[src/rtl/clock_presence_monitor.sv]
// Verifies that the enabled clock-generator output is toggling at a plausible rate.
// Optional macro CLK_MON_STICKY_FAULT_EN latches FAULT until iRst_n.
module clock_presence_monitor #(
    parameter int SETTLE_CYCLES = 200,
    parameter int WINDOW_CYCLES = 64,
    parameter int MIN_EDGES     = 8,
    parameter int MAX_EDGES     = 24,
    parameter int FAULT_WINDOWS = 2,
    parameter int CNT_W         = 8
) (
    input  logic             iClk,
    input  logic             iRst_n,
    input  logic             iClkOeActive,
    input  logic             iMonClk,
    output logic             oClkGood,
    output logic             oClkFault,
    output logic [CNT_W-1:0] oLastEdgeCount
);

    localparam int SET_W = (SETTLE_CYCLES > 1) ? $clog2(SETTLE_CYCLES) : 1;
    localparam int WIN_W = (WINDOW_CYCLES > 1) ? $clog2(WINDOW_CYCLES) : 1;
    localparam int BAD_W = $clog2(FAULT_WINDOWS + 1);

    localparam logic [SET_W-1:0] SETTLE_LAST = SET_W'(SETTLE_CYCLES - 1);
    localparam logic [WIN_W-1:0] WIN_LAST    = WIN_W'(WINDOW_CYCLES - 1);
    localparam logic [BAD_W-1:0] FAULT_LIMIT = BAD_W'(FAULT_WINDOWS);
    localparam logic [CNT_W-1:0] MIN_CNT     = CNT_W'(MIN_EDGES);
    localparam logic [CNT_W-1:0] MAX_CNT     = CNT_W'(MAX_EDGES);

    typedef enum logic [2:0] {
        IDLE,
        SETTLE,
        MEASURE,
        GOOD,
        FAULT
    } stateT;

    stateT            state, stateNext;
    logic [2:0]       monSync;
    logic [SET_W-1:0] settleCnt, settleNext;
    logic [WIN_W-1:0] winCnt, winNext;
    logic [CNT_W-1:0] edgeCnt, edgeNext, finalCount, lastNext;
    logic [BAD_W-1:0] badCnt, badNext;
    logic             edgePulse;
    logic             windowPass;
    logic             leave;

    assign edgePulse  = monSync[1] & ~monSync[2];
    assign finalCount = (edgeCnt == '1) ? edgeCnt : edgeCnt + CNT_W'(edgePulse);
    assign windowPass = (finalCount >= MIN_CNT) && (finalCount <= MAX_CNT);

`ifdef CLK_MON_STICKY_FAULT_EN
    assign leave = !iClkOeActive && (state != FAULT);
`else
    assign leave = !iClkOeActive;
`endif

    always_comb begin
        stateNext  = state;
        settleNext = settleCnt;
        winNext    = winCnt;
        edgeNext   = edgeCnt;
        badNext    = badCnt;
        lastNext   = oLastEdgeCount;
        case (state)
            IDLE: begin
                if (iClkOeActive) begin
                    stateNext  = SETTLE;
                    settleNext = '0;
                end
            end
            SETTLE: begin
                if (settleCnt == SETTLE_LAST) begin
                    stateNext = MEASURE;
                    winNext   = '0;
                    edgeNext  = '0;
                end else begin
                    settleNext = settleCnt + SET_W'(1);
                end
            end
            MEASURE, GOOD: begin
                edgeNext = finalCount;
                winNext  = winCnt + WIN_W'(1);
                if (winCnt == WIN_LAST) begin
                    winNext  = '0;
                    edgeNext = '0;
                    lastNext = finalCount;
                    if (windowPass) begin
                        badNext   = '0;
                        stateNext = GOOD;
                    end else begin
                        badNext = badCnt + BAD_W'(1);
                        if (badCnt + BAD_W'(1) == FAULT_LIMIT) begin
                            stateNext = FAULT;
                        end
                    end
                end
            end
            FAULT: ;
            default: stateNext = IDLE;
        endcase
        // Disable overrides everything, including a coinciding window evaluation.
        if (leave) begin
            stateNext  = IDLE;
            settleNext = '0;
            winNext    = '0;
            edgeNext   = '0;
            badNext    = '0;
            lastNext   = oLastEdgeCount;
        end
    end

    always_ff @(posedge iClk or negedge iRst_n) begin
        if (!iRst_n) begin
            state          <= IDLE;
            monSync        <= '0;
            settleCnt      <= '0;
            winCnt         <= '0;
            edgeCnt        <= '0;
            badCnt         <= '0;
            oLastEdgeCount <= '0;
            oClkGood       <= 1'b0;
            oClkFault      <= 1'b0;
        end else begin
            state          <= stateNext;
            monSync        <= {monSync[1:0], iMonClk};
            settleCnt      <= settleNext;
            winCnt         <= winNext;
            edgeCnt        <= edgeNext;
            badCnt         <= badNext;
            oLastEdgeCount <= lastNext;
            oClkGood       <= (state == GOOD) && !leave;
            oClkFault      <= (state == FAULT) && !leave;
        end
    end

endmodule
[config.mk]
export PLATFORM = ihp-sg13g2
export DESIGN_NAME = clock_presence_monitor
export DESIGN_NICKNAME = d
export VERILOG_FILES = /design/src/rtl/clock_presence_monitor.sv
export SDC_FILE = /design/constraint.sdc
export NUM_CORES = 1
export LEC_CHECK = 0
export BUFFER_PORTS_ARGS = -buffer_cell sg13g2_buf_2
export CORE_UTILIZATION = 35
export CTS_BUF_LIST = sg13g2_buf_2
export DETAILED_ROUTE_END_ITERATION = 12
export GPL_TIMING_DRIVEN = 0
export HOLD_SLACK_MARGIN = 0.15
export PLACE_DENSITY = 0.56
export SYNTH_ARGS = -nofsm -noshare
export SYNTH_HDL_FRONTEND = slang
export SYNTH_SLANG_ARGS = --single-unit
export TNS_END_PERCENT = 5
[constraint.sdc]
create_clock -name iClk -period 1 [get_ports iClk]
set_input_delay 0.2 -clock iClk [delete_from_list [all_inputs] [get_ports iClk]]
set_output_delay 0.2 -clock iClk [all_outputs]
set_load 0.01 [all_outputs]
After elaboration in Yosys (flattened, before gate mapping) --
Cells that the tools add are included.
Storage, ports and cells: flip-flop bits (word level) 40, output and inout bits 10, input bits 4, logic and storage cells 66
Operators by class: bitwise operators 2, reduce and logical (&&, ||, !) cells 10, equal/unequal tests 17, multiplexer cells 22, add/subtract/negate cells 4, $lt $le $gt $ge 2
Operator list (number):
- $mux 8 | 6
- $pmux 8 s2 | 2
- $mux 6 | 3
- $eq 8x8->1 const B | 2
- $mux 3 | 5
- $pmux 3 s4 | 1
- $pmux 6 s2 | 1
- $ne 3x3->1 const B | 3
- $add 8x1->8 | 1
- $add 8x1->8 const B | 1
- $ge 8x4->1 const B | 1
- $le 8x5->1 const B | 1
- $mux 2 | 4
- $add 6x1->6 const B | 1
- $eq 3x2->1 const B | 2
- $eq 6x6->1 const B | 1
- $ne 3x1->1 const B | 2
- $reduce_and 2->1 | 3
- $ne 2x1->1 const B | 2
- $ne 4x4->1 const B | 1
- $reduce_and 4->1 | 1
- $eq 3x1->1 const B | 1
- $eq 3x3->1 const B | 1
- $logic_and 1x1->1 | 3
- 8 further kinds | 8

Logic depth before layout (Yosys ltp) --
Gate-level depths: netlist of the first run.
depth in word-level cells 10, mapped depth 7, gate-level depth less buffers 5

Worst setup path after synthesis of the first run --
OpenSTA, ideal clock, no wires.
path kind register to register, start point register edgeCnt[1], end point register badCnt[0], required time 0.879 ns, period minus slack after synthesis 1.056 ns, arrival 0.935 ns, path slack -0.056 ns, buffers on the path 0, stages on the path, launching flop included 6, library setup time 0.121 ns, cell sequence dfrbpq_1 and2_2 nand3_1 a221oi_1 or3_1 a21oi_2
Between the ends: word-level cells in the longest chain between the ends 8, elaborated cells between the ends (all ways) 10, classes of those cells add/sub: 1; order compare: 2; eq/ne: 1; mux: 5; reduce/logical: 1
Ends and longest elaborated chain:
- start: declaration | RTL line 42 | logic [CNT_W-1:0] edgeCnt, edgeNext, finalCount, lastNext;
- start signal: assignment | RTL line 129 | edgeCnt <= edgeNext;
- $add 8x1->8 or $eq 8x8->1 (tied branches) | RTL line 49 | assign finalCount = (edgeCnt == '1) ? edgeCnt : edgeCnt + CNT_W'(edgePulse);
- $mux 8 (*) | RTL line 49
- $ge 8x4->1 or $le 8x5->1 (tied branches) | RTL line 50 | assign windowPass = (finalCount >= MIN_CNT) && (finalCount <= MAX_CNT);
- $logic_and 1x1->1 (*) | RTL line 50
- $mux 2 (*) | RTL line 88 | if (windowPass) begin
- $mux 2 (*) | RTL line 84 | if (winCnt == WIN_LAST) begin
- $mux 2 (*) | RTL line 65 | case (state)
- $mux 2 (*) | RTL line 103 | if (leave) begin
- end signal: assignment | RTL line 130 | badCnt <= badNext;
- end: declaration | RTL line 43 | logic [BAD_W-1:0] badCnt, badNext;
Every way passes the cells marked *; elsewhere a longest branch is shown, timed or not. The select of a mux whose other input is x is not followed. A chain may end at the register's enable or synchronous reset.

Worst setup path after layout of the first run --
Ends and elaborated chain as after synthesis.

==> impl_metrics.tcl, run 1 <==
set metrics [dict create \
    tapCellCount 0 \
    finish.instance_area_um2 4460 \
    maxSlewViolCount 0 \
    relSlewSlack_pct 89.8 \
    grt_antenna_before_repair 0 \
    n_antenna_cell 0 \
    critical_path_class "flop to flop" \
    routabilityCongestion 0.446 \
    ios 14 \
    ys_dominant_reg_cell "dfrbpq_1" \
    pre_cts_slack_ns -0.639 \
    synth_seq_cells 40 \
    violations "setup timing" \
    nets 296 \
    multiInputGateArea_um2 1690 \
    drt_first_pass_iters 4 \
    ys_warn_count 1 \
    cts_made_buffers 9 \
    areaGrowthSynthToFinish_pct 17.8 \
    drt-initial-drc-count 110 \
    drtAntennaViolNets 0 \
    avgSynthCellArea_um2 16.0 \
    finalWirelength_mm 6.76 \
    clock_path_buffers 2 \
    leakagePower_nw 399 \
    die-width_um 139 \
    clk_latency_ns 0.27 \
    drc 0 \
    maxCapViolCount 0 \
    ir_drop_mv 4.12 \
    setup_viol 30 \
    critPathCaptureType "flop" \
    critPathRequiredTime_ns 1.15 \
    dieHeight_um 139 \
    status "complete, but fails checks" \
    fillers 676 \
    synthCells 236 \
    cts_sinks 40 \
    ys_seq_area_share_pct 51.8 \
    synth_area_leaders "dfrbpq_1, o21ai_1, a21oi_1" \
    syn_nets 240 \
    fmax_ghz 0.884 \
    grt_max_degree 9 \
    cts_root_buf "buf_2" \
    whs_ns 0.202 \
    tns_ns -2.30 \
    viasPerCell 6.11 \
    synth.most_common_cell "dfrbpq_1" \
    initial_core_util_pct 35.8 \
    design.die.area_um2 19300 \
    dpl_cell_area_um2 4010 \
    num_rows 27 \
    cp.arrival_ns 1.28 \
    crit_fanout 5 \
    hp-class "flop to flop" \
    fin_worst_skew_ns 0.0191 \
    cts_tree "built" \
    grt_overflow 0 \
    synth_area_leader_cell "dfrbpq_1" \
    drive_gt1_share_pct 27.4 \
    grt_pass1_wl_mm 11.3 \
    core_um2 10600 \
    hold_viol 0 \
    rsz0062_at_grt "yes" \
    netlist.area_leader.share_pct 51.8 \
    grt.total_usage_pct 5.11 \
    io_buffers 13 \
    powerDensity_nw_per_um2 676 \
    syn_area_um2 3780 \
    seqCellArea_um2 2000 \
    fin_crit_ns 1.13 \
    hpwl_mm 4.70 \
    clk_pin_slew_ns 0.06 \
    max_slew.worst_pin.slew_ns 0.255 \
    routed-via-count 1810 \
    period_share_pct 113 \
    worst_slack_ns -0.131 \
    critPathLaunchType "flop" \
    grt_pass1_vias 1905 \
    utilization_pct 42.1 \
    cts_max_level 3 \
    drv_fanout 0 \
    wire_per_inst_um 22.8 \
    ys_types 33 \
    yosys-top-cells-count "dfrbpq_1, o21ai_1, a21oi_1" \
]
final cells by class:
cell class              instances  share of cell area (%)
clock buffers                  15                    3.05
inverters                      18                    2.20
plain buffers                   8                    1.99
flip-flops and latches         40                    44.8
repair buffers                 45                    9.93
multi-input cells             170                    38.0
cells by family (layout without fill, tap and decap cells):
kind of cell | count (synthesis) | in the layout | share of synthesized area (%)
AND/OR/NAND/NOR | 90 | 90 | 22.0
AO/OA/AOI/OAI | 72 | 72 | 18.5
flip-flops | 40 | 40 | 51.8
buffers and inverters | 26 | 86 | 4.51
XOR/XNOR | 6 | 6 | 2.30
multiplexers | 2 | 2 | 0.959
path summary, 6_finish.rpt:
path | startpoint | endpoint | slack, ns | depth (start not counted)
setup / recovery | edgeCnt[1]$_DFFE_PN0P_ | badCnt[0]$_DFFE_PN0P_ | -0.13 | 6
hold / removal | monSync[0]$_DFF_PN0_ | monSync[1]$_DFF_PN0_ | 0.20 | 0
setup reg to reg | edgeCnt[1]$_DFFE_PN0P_ | badCnt[0]$_DFFE_PN0P_ | -0.13 | 6
hold reg to reg | monSync[0]$_DFF_PN0_ | monSync[1]$_DFF_PN0_ | 0.20 | 0
max in group asynchronous | iRst_n | settleCnt[7]$_DFFE_PN0P_ | 0.13 | 4
min in group asynchronous | iRst_n | state[1]$_DFFE_PN0P_ | 0.29 | 2
layout by cell type, fill, tap and decap left out, types with 4 or more instances in the layout:
cell type  instances
dfrbpq_1          19
o21ai_1           36
nand2_1           13
xnor2_1            5
a22oi_1            5
nor2b_1            4
inv_1             18
nor2_2             4
dfrbpq_2          21
nand2b_1           8
a21oi_1           20
buf_8              5
buf_2             38
and2_1             4
nor2_1            17
a21oi_2            4
nand4_1            6
nand3_1           12
buf_1             22
or2_1              4
a21o_1             6
nand3b_1           4
metal layers:
layer   track usage [%]  wire length, um  share of wire [%]  vias up
Metal1                -                -                  -      971
Metal2             12.9             3630                 54      820
Metal3             8.13             3050                 45       17
Metal4                0               70                1.0        2
Metal5                0                5              0.074        -
state kept, by name, indices dropped and copies added (netlist names):
register / count
oClkGood: 1
oClkFault: 1
settleCnt: 8
monSync: 3
badCnt: 2
state: 3
edgeCnt: 8
oLastEdgeCount: 8
winCnt: 6
critical path, stage by stage, from the launching register on:
cell and delay, ns:
dfrbpq_2 0.23, and2_2 0.13, nand3_1 0.18, a221oi_1 0.19, buf_2 0.14, or3_1 0.10, a21oi_2 0.05
timing repair:
item | CTS | global route
hold endpoints to repair | 1 | 0
pin swaps | 13 | 14
setup endpoints to repair | 35 | 35
hold buffers | 1 | 0
gates resized for setup | 43 | 7
setup buffers | 12 | 5
power by group:
| part | total, mW | switching [mW] | internal [mW] |
|---|---|---|---|
| combinational | 0.143 | 0.0837 | 0.0589 |
| sequential | 2.19 | 0.0201 | 2.17 |
| clock | 0.681 | 0.390 | 0.291 |
| total | 3.01 | 0.494 | 2.52 |
per-stage QoR:
step | power [mW] | cells
after floorplan | 2.29 | 236
after global placement | 2.33 | 249
after detailed placement | 2.34 | 263
after CTS | 3.02 | 291
after global routing | 3.11 | 296
final | 3.01 | 296
No activity file was read; power rests on OpenSTA's default activity.
==> inputs of run 2 (changes only) <==
CORE_UTILIZATION = 30   (was 35)
PLACE_DENSITY = 0.5   (was 0.56)
==> impl_metrics.tcl, run 2 (synthesis results as in run 1) <==
set metrics [dict create \
    crit_fanout 8 \
    clk_latency_ns 0.26 \
    fin_worst_skew_ns 0.00677 \
    pre_cts_slack_ns -0.617 \
    cp.arrival_ns 1.25 \
    core_um2 12300 \
    clk_pin_slew_ns 0.07 \
    drive_gt1_share_pct 27.0 \
    rrSetupSlack_ns -0.1 \
    period_share_pct 110 \
    hp-class "flop to flop" \
    fmax_ghz 0.910 \
    cts_tree "built" \
    ios 14 \
    critPathRequiredTime_ns 1.15 \
    fillers 804 \
    p_clk_share_pct 22.8 \
    finalWirelength_mm 6.98 \
    grt_pass1_vias 1917 \
    fin_crit_ns 1.10 \
    drt-initial-drc-count 114 \
    ir_drop_mv 7.78 \
    crit_start "settleCnt[4]$_DFFE_PN0P_" \
    routed-via-count 1893 \
    metal2_length_mm 3.74 \
    min_path_cells 0 \
    mostFrequentLayoutCells "buf_2, o21ai_1, buf_1" \
    wire_per_inst_um 23.0 \
    grt.total_usage_pct 4.71 \
    grt_pass1_wl_mm 11.6 \
    r2r_start "settleCnt[4]$_DFFE_PN0P_" \
    p_int_mw 2.54 \
    cts_made_buffers 9 \
    grt_max_degree 9 \
    n_antenna_cell 0 \
    die-width_um 147 \
    nets 303 \
    num_rows 29 \
    reg2reg_to "winCnt[4]$_DFFE_PN0P_" \
    grt_antenna_before_repair 0 \
    hold_viol 0 \
    slowest_stage "dfrbpq_2" \
    path_cells "or2_1 > nor4_2 > a21oi_2 > buf_4 > buf_4 > o21ai_1 > o21ai_1" \
    min_to "monSync[1]$_DFF_PN0_" \
    violations "setup timing" \
    finish.instance_area_um2 4540 \
    worst_slack_ns -0.0988 \
    drt_first_pass_iters 4 \
    grt_overflow 0 \
    drv_fanout 0 \
    setup_viol 31 \
    layout_commonest_cell "buf_2" \
    dieHeight_um 147 \
    r2r_cells 7 \
    dr_wl_metal4_um 89 \
    hold_start "monSync[0]$_DFF_PN0_" \
    drc 0 \
    routabilityCongestion 0.445 \
    critical_path_class "flop to flop" \
    cts_max_level 3 \
    areaGrowthSynthToFinish_pct 19.9 \
    tapCellCount 0 \
    powerDensity_nw_per_um2 666 \
    cts_sinks 40 \
    p_switching_mw 0.483 \
    combPwrFrac_pct 4.8 \
    status "complete, but fails checks" \
    cts_root_buf "buf_2" \
    power_mw 3.02 \
    seqCellArea_um2 2000 \
    critPathLaunchType "flop" \
    drtAntennaViolNets 0 \
    viasPerCell 6.23 \
    cp_slowest_stage_delay_ns 0.21 \
    p_sw_share_pct 16.0 \
    maxSlewViolCount 0 \
    maxCapViolCount 0 \
    io_buffers 13 \
    clock_path_buffers 2 \
    largestRegisters "edgeCnt x8, oLastEdgeCount x8, settleCnt x8" \
    initial_core_util_pct 30.9 \
    multiInputGateArea_um2 1690 \
    rsz0062_at_grt "yes" \
    relSlewSlack_pct 89.7 \
    dpl_cell_area_um2 4010 \
    max_slew.worst_pin.slew_ns 0.257 \
    critPathCaptureType "flop" \
    route.metal3.wl_mm 3.16 \
    hpwl_mm 4.77 \
    design.die.area_um2 21700 \
    leakagePower_nw 502 \
    seq_power_share_pct 72.3 \
]
-- run 2: changes by cell type in the layout (fill, tap and decap cells not counted), sizes merged --
cell and delta:
dlygate4sd3 +1, buf +7
-- run 2: how the worst max path moves through the flow --
stage	endpoint	slack (ns)
6_report	winCnt[4]$_DFFE_PN0P_	-0.1
4_1_cts	settleCnt[5]$_DFFE_PN0P_	-0.14
3_3_place_gp	badCnt[0]$_DFFE_PN0P_	-0.32
5_1_grt	settleCnt[4]$_DFFE_PN0P_	-0.18
3_5_place_dp	edgeCnt[3]$_DFFE_PN0P_	-0.62
2_1_floorplan	badCnt[0]$_DFFE_PN0P_	-0.04
-- run 2: through the flow --
| stage | TNS [ns] | hold WS (ns) | std cells | utilization (%) |
|---|---|---|---|---|
| after global routing | -4.22 | 0.210 | 304 | 37.0 |
| final | -1.67 | 0.203 | 304 | 37.0 |
| after floorplan | -0.362 | 0.184 | 236 | - |
| after CTS | -2.06 | 0.204 | 301 | 36.5 |
| after detailed placement | -13.27 | 0.184 | 263 | 32.7 |
| after global placement | -7.42 | 0.185 | 249 | 31.9 |
-- run 2: power groups by stage --
stage / Combinational [mW] / Sequential, mW / Clock [mW]
after global routing: 0.164 / 2.18 / 0.796
after CTS: 0.143 / 2.18 / 0.715
after detailed placement: 0.116 / 2.23 / 0
after floorplan: 0.0658 / 2.22 / 0
after global placement: 0.105 / 2.23 / 0
final: 0.146 / 2.19 / 0.691
-- run 2: metal layers --
layer,vias up,part of all wire (%),GRT usage (%)
Metal1,985,-,-
Metal2,882,54,12.2
Metal3,26,45,7.22
Metal4,0,1.3,0
Metal5,-,0,0
-- run 2: critical path, delay by kind of cell (launching register included) --
family                 cells  cell delay, ns
and+or+nand+nor            2            0.31
AOI/OAI and AO/OA          3            0.28
buffers and inverters      2            0.21
DFF                        1            0.21
-- run 2: timing repair --
item                       in CTS  in global routing
resized for setup              42                 10
hold endpoints to repair        2                  0
pin swaps                      13                 12
setup buffers                  20                  5
setup endpoints to repair      35                 35
hold buffers                    2                  0
-- run 2: area by class of cell --
type | count | area share, %
Sequential cell | 40 | 44.0
Multi-Input combinational cell | 170 | 37.3
Timing Repair Buffer | 52 | 11.3
Clock buffer | 16 | 3.20
Inverter | 18 | 2.16
Buffer | 8 | 2.00
==> inputs of run 3 (changes only) <==
PLACE_DENSITY = 0.48   (was 0.5)
clock period = 1.23 ns   (was 1 ns; I/O delays follow)
==> impl_metrics.tcl, run 3 (synthesis results as in run 1) <==
set metrics [dict create \
    path_cells "buf_2 > buf_1 > nand3b_1 > buf_2 > buf_4 > a21oi_2 > buf_2 > buf_4 > a21oi_1 > o21ai_1" \
    combPwrFrac_pct 4.3 \
    drtAntennaViolNets 0 \
    drc 0 \
    mostFrequentLayoutCells "o21ai_1, buf_2, dfrbpq_1" \
    ir_drop_mv 4.86 \
    crit_fanout 8 \
    hp-class "flop to flop" \
    grt_pass1_wl_mm 11.1 \
    critPathBufInv 6 \
    p_int_mw 1.95 \
    critPathLaunchType "input port" \
    grt_max_degree 9 \
    critical_path_class "input port to flop" \
    max_slew.worst_pin.slew_ns 0.267 \
    num_rows 29 \
    grt.total_usage_pct 4.57 \
    drt_first_pass_iters 4 \
    clk_pin_slew_ns 0.06 \
    critPathRequiredTime_ns 1.36 \
    layout_commonest_cell "o21ai_1" \
    maxCapViolCount 0 \
    tns_ns 0 \
    status "complete, no violations" \
    grt_antenna_before_repair 0 \
    finalWirelength_mm 6.93 \
    design.die.area_um2 21700 \
    clk_latency_ns 0.26 \
    drt-initial-drc-count 79 \
    clock_path_buffers 2 \
    fmax_ghz 0.877 \
    n_antenna_cell 0 \
    die-width_um 147 \
    p_switching_mw 0.360 \
    powerDensity_nw_per_um2 542 \
    cts_max_level 3 \
    routed-via-count 1792 \
    grt_pass1_vias 1876 \
    wire_per_inst_um 24.5 \
    crit_top_cell "buf_2" \
    hold_viol 0 \
    rsz0062_at_grt "yes" \
    maxSlewViolCount 0 \
    cts_tree "built" \
    drv_fanout 0 \
    cts_root_buf "buf_2" \
    routabilityCongestion 0.445 \
    io_buffers 13 \
    initial_core_util_pct 30.9 \
    drive_gt1_share_pct 21.9 \
    period_share_pct 92.7 \
    whs_ns 0.202 \
    p_clk_share_pct 18.3 \
    cpLargestDelayFamily "buffers and inverters" \
    power_mw 2.31 \
    fin_crit_ns 1.14 \
    nets 289 \
    hpwl_mm 4.97 \
    dp_cells 263 \
    p_sw_share_pct 15.6 \
    largestRegisters "edgeCnt x8, oLastEdgeCount x8, settleCnt x8" \
    cts_sinks 40 \
    areaGrowthSynthToFinish_pct 12.8 \
    relSlewSlack_pct 89.3 \
    core_um2 12300 \
    cts_made_buffers 9 \
    cp_slowest_stage_delay_ns 0.16 \
    grt_overflow 0 \
    fin_worst_skew_ns 0.0101 \
    stdcell_count 283 \
    setup_viol 0 \
    critPathCaptureType "flop" \
    seq_power_share_pct 77.3 \
    slowest_stage "buf_1" \
    viasPerCell 6.33 \
    ios 14 \
    leakagePower_nw 511 \
    dieHeight_um 147 \
    tapCellCount 0 \
    cp.arrival_ns 1.27 \
]
-- run 3: final cells by class --
cell class / count / area, um^2
inverters: 18 / 98.0
flip-flops and latches: 40 / 1990
repair buffers: 38 / 345
fillers: 823 / 7990
clock buffers: 9 / 81.6
multi-input cells: 170 / 1680
plain buffers: 8 / 72.6
-- run 3: path summary, 6_finish.rpt --
check | endpoint | startpoint | slack (ns) | cells after the start
setup / recovery | edgeCnt[2]$_DFFE_PN0P_ | iClkOeActive | 0.09 | 10
hold / removal | monSync[1]$_DFF_PN0_ | monSync[0]$_DFF_PN0_ | 0.20 | 0
setup reg to reg | settleCnt[4]$_DFFE_PN0P_ | settleCnt[4]$_DFFE_PN0P_ | 0.10 | 6
hold reg to reg | monSync[1]$_DFF_PN0_ | monSync[0]$_DFF_PN0_ | 0.20 | 0
max in group asynchronous | oClkGood$_DFF_PN0_ | iRst_n | 0.48 | 3
min in group asynchronous | monSync[1]$_DFF_PN0_ | iRst_n | 0.30 | 2
-- run 3: stage by stage --
| stage | cell area [um^2] | util [%] | setup slack [ns] |
|---|---|---|---|
| final | 4270 | 34.8 | 0.0901 |
| after global routing | 4270 | 34.8 | -0.0333 |
| after CTS | 4160 | 33.9 | -0.00247 |
| after detailed placement | 4000 | 32.7 | -0.430 |
| after global placement | 3900 | 31.8 | -0.0947 |
| after floorplan | 3780 | - | 0.174 |
-- run 3: power by group through the flow --
stage | Sequential (mW) | Combinational [mW] | Clock (mW)
finish | 1.79 | 0.100 | 0.423
global route | 1.79 | 0.113 | 0.498
CTS | 1.78 | 0.0998 | 0.454
detailed placement | 1.81 | 0.0957 | 0
global placement | 1.81 | 0.0865 | 0
floorplan | 1.81 | 0.0535 | 0
-- run 3: metal layers --
layer / wire (um) / up-vias / track usage, %
Metal5: 0 / - / 0
Metal1: - / 953 / -
Metal2: 3630 / 829 / 11.1
Metal4: 66 / 0 / 0
Metal3: 3230 / 10 / 7.60
-- run 3: what timing repair did --
item | in CTS | in global routing
setup endpoints to repair | 26 | 33
hold buffers | 1 | 0
hold endpoints to repair | 1 | 0
setup buffers | 4 | 6
resized for setup | 10 | 22
pin swaps | 6 | 7
-- run 3: worst reg2reg max path, stage by stage, from the launching register on --
cell and delay (ns):
dfrbpq_2 0.21, or2_1 0.12, nor4_2 0.20, buf_2 0.15
a21oi_2 0.06, nand2b_2 0.16, o21ai_1 0.11
